===== src/rtl/ext_int_gen_pkg.sv =====
// Shared constants, register map and FSM encoding for the external interrupt generator.
package ext_int_gen_pkg;

  localparam logic [31:0] EIG_BASE     = 32'h0000_7F30;
  localparam logic [31:0] INT_ACK_ADDR = 32'h0000_7F20;

  localparam logic [1:0] OFF_CTRL   = 2'd0;
  localparam logic [1:0] OFF_PERIOD = 2'd1;
  localparam logic [1:0] OFF_COUNT  = 2'd2;
  localparam logic [1:0] OFF_STATUS = 2'd3;

  localparam int CTRL_EN   = 0;
  localparam int CTRL_MODE = 1;
  localparam int CTRL_IM   = 2;
  localparam int STAT_PEND = 0;
  localparam int STAT_OVR  = 1;

  typedef enum logic [1:0] {
    ST_IDLE   = 2'd0,
    ST_LOAD   = 2'd1,
    ST_CNT    = 2'd2,
    ST_EXPIRE = 2'd3
  } eig_state_e;

endpackage


===== src/rtl/ext_int_gen_be_merge.sv =====
// Merges an old and a new 32-bit word byte by byte under a 4-bit byte enable.
module ext_int_gen_be_merge (
  input  logic [31:0] old_word,
  input  logic [31:0] new_word,
  input  logic [3:0]  byteen,
  output logic [31:0] merged
);

  for (genvar i = 0; i < 4; i++) begin : g_byte
    assign merged[8*i +: 8] = byteen[i] ? new_word[8*i +: 8] : old_word[8*i +: 8];
  end

endmodule


===== src/rtl/ext_int_gen.sv =====
// Bus-mapped countdown timer that raises a level interrupt and drops it on the CPU's ack store.
module ext_int_gen
  import ext_int_gen_pkg::*;
#(
  parameter logic [31:0] BASE_ADDR = EIG_BASE,
  parameter logic [31:0] ACK_ADDR  = INT_ACK_ADDR
) (
  input  logic        clk,
  input  logic        reset,
  input  logic [31:0] addr,
  input  logic [31:0] wdata,
  input  logic [3:0]  byteen,
  output logic [31:0] rdata,
  input  logic [31:0] int_addr,
  input  logic [3:0]  int_byteen,
  output logic        interrupt
);

  // Bus handshake: no valid/ready; a write is accepted on any edge where addr hits the
  // window and any byteen bit is set, reads are combinational and always accepted.

  logic        en, mode, im;
  logic        pend, ovr;
  logic [31:0] period, count;
  eig_state_e  state, state_next;

  logic        hit, wr, ack;
  logic [1:0]  off;
  logic        wr_ctrl, wr_period, wr_status;
  logic        w1c_pend, w1c_ovr;
  logic [31:0] reg_word, merged;
  logic        load_evt, dec_evt, expire_evt, oneshot_done;
  logic        unused_addr_bits;

  assign hit       = (addr[31:4] == BASE_ADDR[31:4]);
  assign off       = addr[3:2];
  assign wr        = hit && (|byteen);
  assign wr_ctrl   = wr && (off == OFF_CTRL);
  assign wr_period = wr && (off == OFF_PERIOD);
  assign wr_status = wr && (off == OFF_STATUS);
  assign w1c_pend  = wr_status && byteen[0] && wdata[STAT_PEND];
  assign w1c_ovr   = wr_status && byteen[0] && wdata[STAT_OVR];
  assign ack       = (int_addr == ACK_ADDR) && (|int_byteen);
  assign unused_addr_bits = ^addr[1:0];

  always_comb begin
    reg_word = '0;
    case (off)
      OFF_CTRL:   reg_word = {29'b0, im, mode, en};
      OFF_PERIOD: reg_word = period;
      OFF_COUNT:  reg_word = count;
      OFF_STATUS: reg_word = {30'b0, ovr, pend};
      default:    reg_word = '0;
    endcase
  end

  assign rdata = hit ? reg_word : '0;

  // One merger serves both writable registers: the old word is whatever the addressed register reads.
  ext_int_gen_be_merge u_be_merge (
    .old_word (reg_word),
    .new_word (wdata),
    .byteen   (byteen),
    .merged   (merged)
  );

  always_ff @(posedge clk) begin
    if (!reset) state <= ST_IDLE;
    else        state <= state_next;
  end

  always_comb begin
    state_next = state;
    if (!en) begin
      state_next = ST_IDLE;
    end else begin
      case (state)
        ST_IDLE:   if (period != '0) state_next = ST_LOAD;
        ST_LOAD:   state_next = ST_CNT;
        ST_CNT:    if (count <= 32'd1) state_next = ST_EXPIRE;
        ST_EXPIRE: state_next = mode ? ST_LOAD : ST_IDLE;
        default:   state_next = ST_IDLE;
      endcase
    end
  end

  // Every action is gated by EN so a disable freezes COUNT on the very edge it is seen.
  always_comb begin
    load_evt     = (state == ST_LOAD) && en;
    dec_evt      = (state == ST_CNT) && en;
    expire_evt   = dec_evt && (count <= 32'd1);
    oneshot_done = (state == ST_EXPIRE) && en && !mode;
  end

  always_ff @(posedge clk) begin
    if (!reset) begin
      en   <= 1'b0;
      mode <= 1'b0;
      im   <= 1'b0;
    end else begin
      if (oneshot_done) en <= 1'b0;
      if (wr_ctrl) begin
        en   <= merged[CTRL_EN];
        mode <= merged[CTRL_MODE];
        im   <= merged[CTRL_IM];
      end
    end
  end

  always_ff @(posedge clk) begin
    if (!reset)         period <= '0;
    else if (wr_period) period <= merged;
  end

  always_ff @(posedge clk) begin
    if (!reset)        count <= '0;
    else if (load_evt) count <= period;
    else if (dec_evt)  count <= (count <= 32'd1) ? 32'd0 : count - 32'd1;
  end

  // Expiry beats any clear; an ack landing with an expiry counts as servicing, not overrun.
  always_ff @(posedge clk) begin
    if (!reset) begin
      pend <= 1'b0;
      ovr  <= 1'b0;
    end else begin
      if (expire_evt)           pend <= 1'b1;
      else if (ack || w1c_pend) pend <= 1'b0;
      if (expire_evt && pend && !ack) ovr <= 1'b1;
      else if (w1c_ovr)               ovr <= 1'b0;
    end
  end

  always_ff @(posedge clk) begin
    if (!reset) interrupt <= 1'b0;
    else        interrupt <= pend & im;
  end

endmodule


===== config.mk =====
export PLATFORM = ihp-sg13g2
export DESIGN_NAME = ext_int_gen
export DESIGN_NICKNAME = d
export VERILOG_FILES = /design/src/rtl/ext_int_gen_pkg.sv /design/src/rtl/ext_int_gen_be_merge.sv /design/src/rtl/ext_int_gen.sv
export SDC_FILE = /design/constraint.sdc
export NUM_CORES = 1
export LEC_CHECK = 0
export BUFFER_PORTS_ARGS = -buffer_cell sg13g2_buf_2
export CAP_MARGIN = 20
export CORE_MARGIN = 22
export CORE_UTILIZATION = 35
export CTS_BUF_LIST = sg13g2_buf_8 sg13g2_buf_16
export DETAILED_ROUTE_END_ITERATION = 8
export GPL_TIMING_DRIVEN = 0
export SKIP_CTS_REPAIR_TIMING = 1
export SYNTH_ARGS = -nofsm -noshare
export SYNTH_HDL_FRONTEND = slang
export SYNTH_SLANG_ARGS = --single-unit

===== constraint.sdc =====
create_clock -name clk -period 2.4 [get_ports clk]
set_clock_uncertainty 0.2 [all_clocks]
set_input_delay 0.24 -clock clk [delete_from_list [all_inputs] [get_ports clk]]
set_output_delay 0.24 -clock clk [all_outputs]
set_load 0.01 [all_outputs]

### Word level (Yosys, flattened, before mapping)

Index checks and enable logic that the tools add are counted.

* logic and storage cells: 70
* flip-flop bits (word level): 72
* bits of input ports: 106
* output and inout bits: 33

* mux-type cells: 19
* reduce and logical (&&, ||, !) cells: 29
* bitwise operators: 1
* $add $sub $neg: 1
* magnitude comparators: 1
* equality and inequality tests: 10

Operators by type and width (count)
* $mux W32: 4
* $pmux W32 S4: 1
* $eq A32 B15 Y1 const B: 1
* $le A32 B1 Y1 const B: 1
* $mux W8: 4
* $reduce_bool A32 Y1: 1
* $sub A32 B1 Y32 const B: 1
* $eq A28 B11 Y1 const B: 1
* $logic_and A1 B1 Y1: 15
* $eq A2 B2 Y1 const B: 4
* $pmux W2 S4: 1
* $reduce_bool A2 Y1: 4
* $reduce_or A4 Y1: 2
* $mux W1: 7
* $eq A2 B1 Y1 const B: 2
* $logic_not A2 Y1: 2
* $mux W2: 2
* $ne A2 B2 Y1 const B: 2
* $reduce_and A2 Y1: 2
* $logic_not A1 Y1: 2
* $and A1 B1 Y1: 1
* $logic_or A1 B1 Y1: 1

### Logic depth before layout (Yosys ltp)

Gate-level depths: netlist of the first run.

* word-level depth: 8
* depth in mapped cells: 10
* mapped depth without buffers: 6

### Cells and area by module

Synthesis of the first run repeated with hierarchy kept, for this count alone.

* cell total of the unflattened synthesis: 617
* area, all modules: 9109.9 um^2

Modules (own cells, without submodules)
* ext_int_gen: area each 8347.8 um^2, instances 1, seq. area each 3527.2 um^2, cells an instance 581
* ext_int_gen_be_merge: area each 762.0 um^2, instances 1, seq. area each 0.0 um^2, cells an instance 36

### Worst setup path after synthesis of the first run

OpenSTA, ideal clock, no wires.

* path kind: in2reg
* from: in addr[16]
* to: reg period[18]
* slack: 0.801 ns
* required time: 2.078 ns
* data arrival time: 1.277 ns
* setup time: 0.122 ns
* cell stages on the path: 9
* buffers on the path: 3
* cell sequence: nor4_1 and3_1 nand4_1 buf_2 nor4_1 buf_2 buf_8 mux2_1 nor2_1

* word-level cells in the longest chain between the ends: 3

RTL lines
* from (decl): RTL line ext_int_gen.sv:10 `input logic [31:0] addr,`
* $eq A28 B11 Y1: RTL line ext_int_gen.sv:35 `assign hit = (addr[31:4] == BASE_ADDR[31:4]);`
* $logic_and A1 B1 Y1: RTL line ext_int_gen.sv:37 `assign wr = hit && (|byteen);`
* $logic_and A1 B1 Y1: RTL line ext_int_gen.sv:39 `assign wr_period = wr && (off == OFF_PERIOD);`
* to (signal assigned): RTL line ext_int_gen.sv:112 `else if (wr_period) period <= merged;`
* to (decl): RTL line ext_int_gen.sv:24 `logic [31:0] period, count;`

Every way passes these cells.
A chain may end at the register's enable or synchronous reset.

### Worst setup path in the final report of the first run

* from: reg state[1]
* to: reg count[14]

* word-level cells in the longest chain between the ends: 3
* elaborated cells between the ends (all ways): 6
* classes of those cells: eq/ne (2); mux (1); reduce/logical (3)

RTL lines
* from (decl): RTL line ext_int_gen.sv:25 `eig_state_e state, state_next;`
* from (signal assigned): RTL line ext_int_gen.sv:69 `else state <= state_next;`
* $eq A2 B1 Y1 / $eq A2 B2 Y1 (equally long branches): RTL line ext_int_gen.sv:89, ext_int_gen.sv:90
* $logic_and A1 B1 Y1 (on tied branches): RTL line ext_int_gen.sv:89, ext_int_gen.sv:90
* $mux W32 / $reduce_bool A2 Y1 (equally long branches)
* to (signal assigned): RTL line ext_int_gen.sv:117 `else if (load_evt) count <= period;`
* to (signal assigned): RTL line ext_int_gen.sv:118 `else if (dec_evt) count <= (count <= 32'd1) ? 32'd0 : count - 32'd1;`
* to (decl): RTL line ext_int_gen.sv:24

Several ways; a longest one is shown, not always the timed one.

==> reports/results.tsv, run 1 <==
metric	value	unit
finish.net_count	1018	
yosys-top-cells-area	dfrbpq_1, a22oi_1, nand2_1, a21oi_1, nor2_1	
core_area	25600	sq um
layout_worst_path_cycle_share	0.8868	
maxCapViolations	0	
critPathLaunchType	flip-flop	
grt_antenna_before_repair	0	
path_max_fanout	8	
routed-wl-metal4	1035	um
fin_tns_setup	0	ns
hold-worst-slack	0.006401	ns
fmaxAchievable	0.4699	GHz
r2r_slack	0.27	ns
route.vias.total	5482	
finalWirelength	26970	um
synth_sequential_area_ratio	0.3871	
worst_hold_path_type	input pin to flip-flop	
whs_endpoint	period[24]	
number_of_tap_cells_inserted	0	
netlist.area_leader.share	0.3871	
path_class	flip-flop to flip-flop	
number_of_iterations_in_the_first_detailed_routing_pass	4	
n_antenna_cell	0	
port-buffer-count	129	
violations	max-fanout violations	
hold_violations	0	
power_density_normalized_to_cell_area	268.7	nW/um^2
tritoncts_num_sinks	72	
power.ir.vdd_worst	4.975	mV
power.total	3.210	mW
vias_in_the_first_global_route	5512	
floorplan.initialDensity	0.3559	
detailed_place_hpwl	22030	um
r2r.worst_path.cells	11	
boundaryPins	139	
fill_cells	1646	
tritoncts_buffer_count	17	
synth_seq_cells	72	
clock_tree_from_tritoncts	built	
wire_length_of_the_first_global_routing_pass	39960	um
area_of_the_die	42170	sq um
share_of_layout_cells_above_drive_strength_1	0.1983	
cts_root_buf	buf_8	
clkTransAtPathRegs	0.03	ns
via_per_inst	5.972	
critical_path_required	2.35	ns
drt_first_iter_violations	252	
leakage	901.7	nW
hold_path.startpoint	wdata[24]	
track_usage	0.08525	
dpl.cell_count	889	
area.growth.synth_to_final	31.10	%
die_x	205.4	um
finalWeightedCongestion	0.5050	
finalCriticalPeriod	2.128	ns
grt_setup_unrepaired	false	
route.antenna.remaining_nets	0	
dieHeight	205.4	um
slew-limit-headroom	0.8249	
synthesis.area_per_instance	14.04	sq um
critical_path.endpoint_type	flip-flop	
routedWlPerCell	29.38	um
hold_path_depth	5	
report.final.setup_viol	0	
fanout_violations	1	
timing.rr.start	state[1]	
yosysTopAreaCell	dfrbpq_1	
grt_start_max_net_pins	17	
yosys_warnings	1	
cell_variety_after_synth	34	
drc	0	
critical_path_arrival	2.08	ns
post_synth_instance_area	9114	sq um
post-route-util	0.4666	
route.metal3.wl	11420	um
maxSlewViolCount	0	
critical_path.reg2reg.endpoint	count[14]	
syn_inst	649	
clockBufferDepth	2	
layoutNonFillerInstCount	918	
max_slew.worst_pin.slew	0.4390	ns
metal2_length	14490	um
status	finished with violations	
std_cell_rows	42	
grt.overflow.total	0	
htreeDepth	4	
clk_latency	0.30	ns
==> critical path: stages, from the launching register on <==
cell and delay [ns]:
dfrbpq_1 0.17, buf_1 0.09, buf_1 0.17, xor2_1 0.12, nand2_1 0.06, buf_2 0.15
buf_1 0.16, buf_1 0.28, buf_2 0.17, buf_1 0.20, a22oi_1 0.12, a21oi_1 0.10
==> sequential cells by signal, indices dropped and copies added (netlist names) <==
register   cells
count         32
period        32
state          2
en             1
im             1
interrupt      1
mode           1
ovr            1
pend           1
==> how the worst max path moves through the flow <==
stage                         from    endpoint  slack (ns)  depth (start not counted)
final                     state[1]   count[14]        0.27                         11
after global routing      state[0]   count[14]        0.10                         11
after CTS                 state[1]   count[14]        0.31                         11
after detailed placement  addr[24]  period[18]        0.28                         11
after global placement    addr[16]          en        0.53                          7
after floorplan           addr[16]  period[18]        0.80                          9
==> cells in the mapped netlist <==
library cell / number
nor2_1: 64
and2_2: 1
or2_1: 5
o21ai_1: 47
nor3_1: 17
nor2b_1: 10
buf_4: 9
nand3_1: 9
nor4_2: 3
tiehi: 1
buf_8: 2
nand2b_1: 31
a22oi_1: 60
nand4_1: 11
nand3b_1: 5
buf_1: 37
or4_1: 4
or3_1: 3
a21oi_1: 53
nor3_2: 4
and4_1: 1
buf_2: 17
mux4_1: 2
and2_1: 18
nand2_1: 79
nor4_1: 28
dfrbpq_1: 72
xor2_1: 9
mux2_1: 17
inv_1: 12
a221oi_1: 4
xnor2_1: 4
and3_1: 5
a21o_1: 5
==> routing by layer <==
metal	global-route usage	share of wire
Metal3	0.1336	0.42
Metal4	0.001790	0.038
Metal2	0.2149	0.54
Metal5	0	0.00096
==> cell type report <==
| type | count | area, sq um | share of cell area |
|---|---|---|---|
| multi-input combinational | 499 | 4913 | 0.4112 |
| clock buffer | 17 | 749.3 | 0.06272 |
| tie | 72 | 522.5 | 0.04374 |
| sequential | 72 | 3527 | 0.2952 |
| inverter | 12 | 65.32 | 0.005467 |
| timing repair buffer | 173 | 1526 | 0.1277 |
| buffer | 65 | 600.6 | 0.05027 |
| clock inverter | 8 | 43.55 | 0.003645 |
==> power breakdown <==
part / total [mW] / internal, mW / switching [mW]
Combinational: 0.148 / 0.0661 / 0.0820
Sequential: 1.62 / 1.62 / 0.000000000256
Clock: 1.44 / 1.01 / 0.430
Total: 3.21 / 2.70 / 0.512
==> per-stage QoR <==
stage          setup WS, ns  area [sq um]
2_1_floorplan        0.8012          9629
3_3_place_gp         0.5330         10800
3_5_place_dp         0.2753         11090
4_1_cts              0.3135         11880
5_1_grt              0.1012         11950
6_report             0.2717         11950
==> cell families (layout without fill, tap and decap cells) <==
kind of cell	after synthesis	after routing	synth area share
flip-flops	72	72	0.3871
buffers and inverters	77	275	0.07308
XOR/XNOR	13	13	0.02071
other	1	72	0.0007965
AND/OR/NAND/NOR	298	298	0.2917
AO/OA/AOI/OAI	169	169	0.1843
multiplexers	19	19	0.04222
==> cell usage in the layout, fill, tap and decap left out, drive strengths merged, types with 5 or more instances in the layout <==
cell,Yosys,routed
a21o,5,5
a21oi,53,53
a22oi,60,60
and2,19,19
and3,5,5
buf,65,251
dfrbpq,72,72
inv,12,20
mux2,17,17
nand2,79,79
nand2b,31,31
nand3,9,9
nand3b,5,5
nand4,11,11
nor2,64,64
nor2b,10,10
nor3,21,21
nor4,31,31
o21ai,47,47
or2,5,5
tiehi,1,72
xor2,9,9
No activity file was read; power rests on OpenSTA's default activity.
==> inputs of run 2 (changes only) <==
- CORE_ASPECT_RATIO: not set -> 0.8
- CORE_UTILIZATION: 35 -> 45
- PLACE_DENSITY: not set -> 0.69
==> run 2 against run 1 <==
Effect of this change: the run still ends with max-fanout violations unresolved; sequential cell count did not move; final area shrank 0.27%; sequential share of layout area is 0.081 points higher; register-to-register slack worse by 0.07 ns; utilization is 13 points higher; non-clock buffer count shrank 2; first-iteration DRC count up 20%; critical path type unchanged; critical endpoint is now count[25].
==> reports/results.tsv, run 2 (same netlist as run 1, synthesis figures left out) <==
metric	value	unit
status	finished with violations	
violations	max-fanout violations	
fill_cells	1115	
floorplan.initialDensity	0.4599	
critical_path_arrival	2.15	ns
grtUsagemetal2	0.2565	
drc	0	
cts_root_buf	buf_8	
hold_violations	0	
grt_start_max_net_pins	17	
timing.rr.start	state[1]	
track_usage	0.1035	
worstSetupStartpoint	state[1]	
tritoncts_num_sinks	72	
path_class	flip-flop to flip-flop	
area_of_the_die	34790	sq um
hold_path_depth	5	
std_cell_rows	33	
finalWeightedCongestion	0.5269	
globalRoutemetal3Util	0.1669	
drt_first_iter_violations	302	
critical_path_required	2.36	ns
number_of_iterations_in_the_first_detailed_routing_pass	4	
critical_path.endpoint_type	flip-flop	
clockBufferDepth	2	
grt.overflow.total	0	
detailed_place_hpwl	21860	um
grt_setup_unrepaired	false	
seq_power_share	0.505	
power.ir.vdd_worst	10.62	mV
slew-limit-headroom	0.8070	
port-buffer-count	129	
clkTransAtPathRegs	0.03	ns
hold_path.startpoint	wdata[12]	
routedWlPerCell	29.18	um
clk_latency	0.30	ns
gr-usage-metal4	0.002097	
grt_antenna_before_repair	0	
report.final.setup_viol	0	
finalCriticalPeriod	2.194	ns
vias_in_the_first_global_route	5585	
switchingPower	0.5205	mW
mostFrequentLayoutCells	buf_2, nand2_1, buf_1, dfrbpq_1, tiehi	
htreeDepth	4	
core_area	19820	sq um
critPathLaunchType	flip-flop	
path_max_fanout	8	
worst_hold_path_type	input pin to flip-flop	
power_report.internal_total	2.695	mW
pwr-share-clk	0.449	
finish.net_count	1016	
die_x	203.1	um
reg.largest.list	count (32), period (32), state (2)	
r2r.worst_path.cells	11	
number_of_tap_cells_inserted	0	
boundaryPins	139	
power_density_normalized_to_cell_area	269.9	nW/um^2
leakage	555.2	nW
hold-worst-slack	0.007983	ns
maxSlewViolCount	0	
maxCapViolations	0	
dieHeight	171.3	um
share_of_layout_cells_above_drive_strength_1	0.1987	
globalRoute.busiestLayer	Metal2	
fin_tns_setup	0	ns
tritoncts_buffer_count	17	
clock_tree_from_tritoncts	built	
via_per_inst	6.044	
fmaxAchievable	0.4558	GHz
multi_input_comb_area	4913	sq um
area.growth.synth_to_final	30.74	%
n_antenna_cell	0	
max_slew.worst_pin.slew	0.4840	ns
layout_commonest_cell	buf_2	
p_sw_frac	0.1618	
finalWirelength	26730	um
wire_length_of_the_first_global_routing_pass	40450	um
regArea	3527	sq um
fanout_violations	1	
route.antenna.remaining_nets	0	
layout_worst_path_cycle_share	0.9142	
power_frac_comb	0.046	
route.vias.total	5536	
run 2: cell type report:
| type | count | share of cell area |
|---|---|---|
| Sequential cell | 72 | 0.2960 |
| Inverter | 12 | 0.005482 |
| Clock buffer | 17 | 0.06289 |
| Multi-Input combinational cell | 499 | 0.4124 |
| Tie cell | 72 | 0.04386 |
| Clock inverter | 8 | 0.003655 |
| Buffer | 65 | 0.05040 |
| Timing Repair Buffer | 171 | 0.1253 |
run 2: through the flow:
stage | cells | instance area (sq um) | power (mW) | setup slack, ns | utilization
final | 916 | 11920 | 3.216 | 0.2059 | 0.6012
after global routing | 916 | 11920 | 3.295 | 0.07335 | 0.6012
after CTS | 914 | 11880 | 3.223 | 0.2452 | 0.5996
after detailed placement | 889 | 11090 | 1.781 | 0.2404 | 0.5596
after global placement | 849 | 10800 | 1.769 | 0.5281 | 0.5449
after floorplan | 720 | 9629 | 1.699 | 0.8012 | -
run 2: worst max-delay path, stage by stage, from the launching register on:
cell and delay, ns:
dfrbpq_1 0.17, buf_1 0.09, buf_1 0.17, xor2_1 0.12, nand2_1 0.06, buf_2 0.15
buf_1 0.17, buf_1 0.29, buf_2 0.17, buf_1 0.24, a22oi_1 0.13, a21oi_1 0.09
run 2: power groups by stage:
stage | combinational [mW] | sequential [mW] | clock [mW]
floorplan | 0.0597 | 1.64 | 0
global placement | 0.130 | 1.64 | 0
detailed placement | 0.142 | 1.64 | 0
CTS | 0.143 | 1.62 | 1.46
global route | 0.163 | 1.62 | 1.51
finish | 0.147 | 1.62 | 1.44
run 2: final timing paths:
check	endpoint	slack, ns
setup / recovery	count[25]	0.21
hold reg to reg	interrupt	0.11
setup reg to reg	count[25]	0.21
hold / removal	period[12]	0.008
run 2: per-layer routing:
layer / vias up / routed length [um]
Metal1: 2813 / -
Metal2: 2532 / 13870
Metal3: 187 / 11840
Metal4: 4 / 1007
Metal5: - / 13
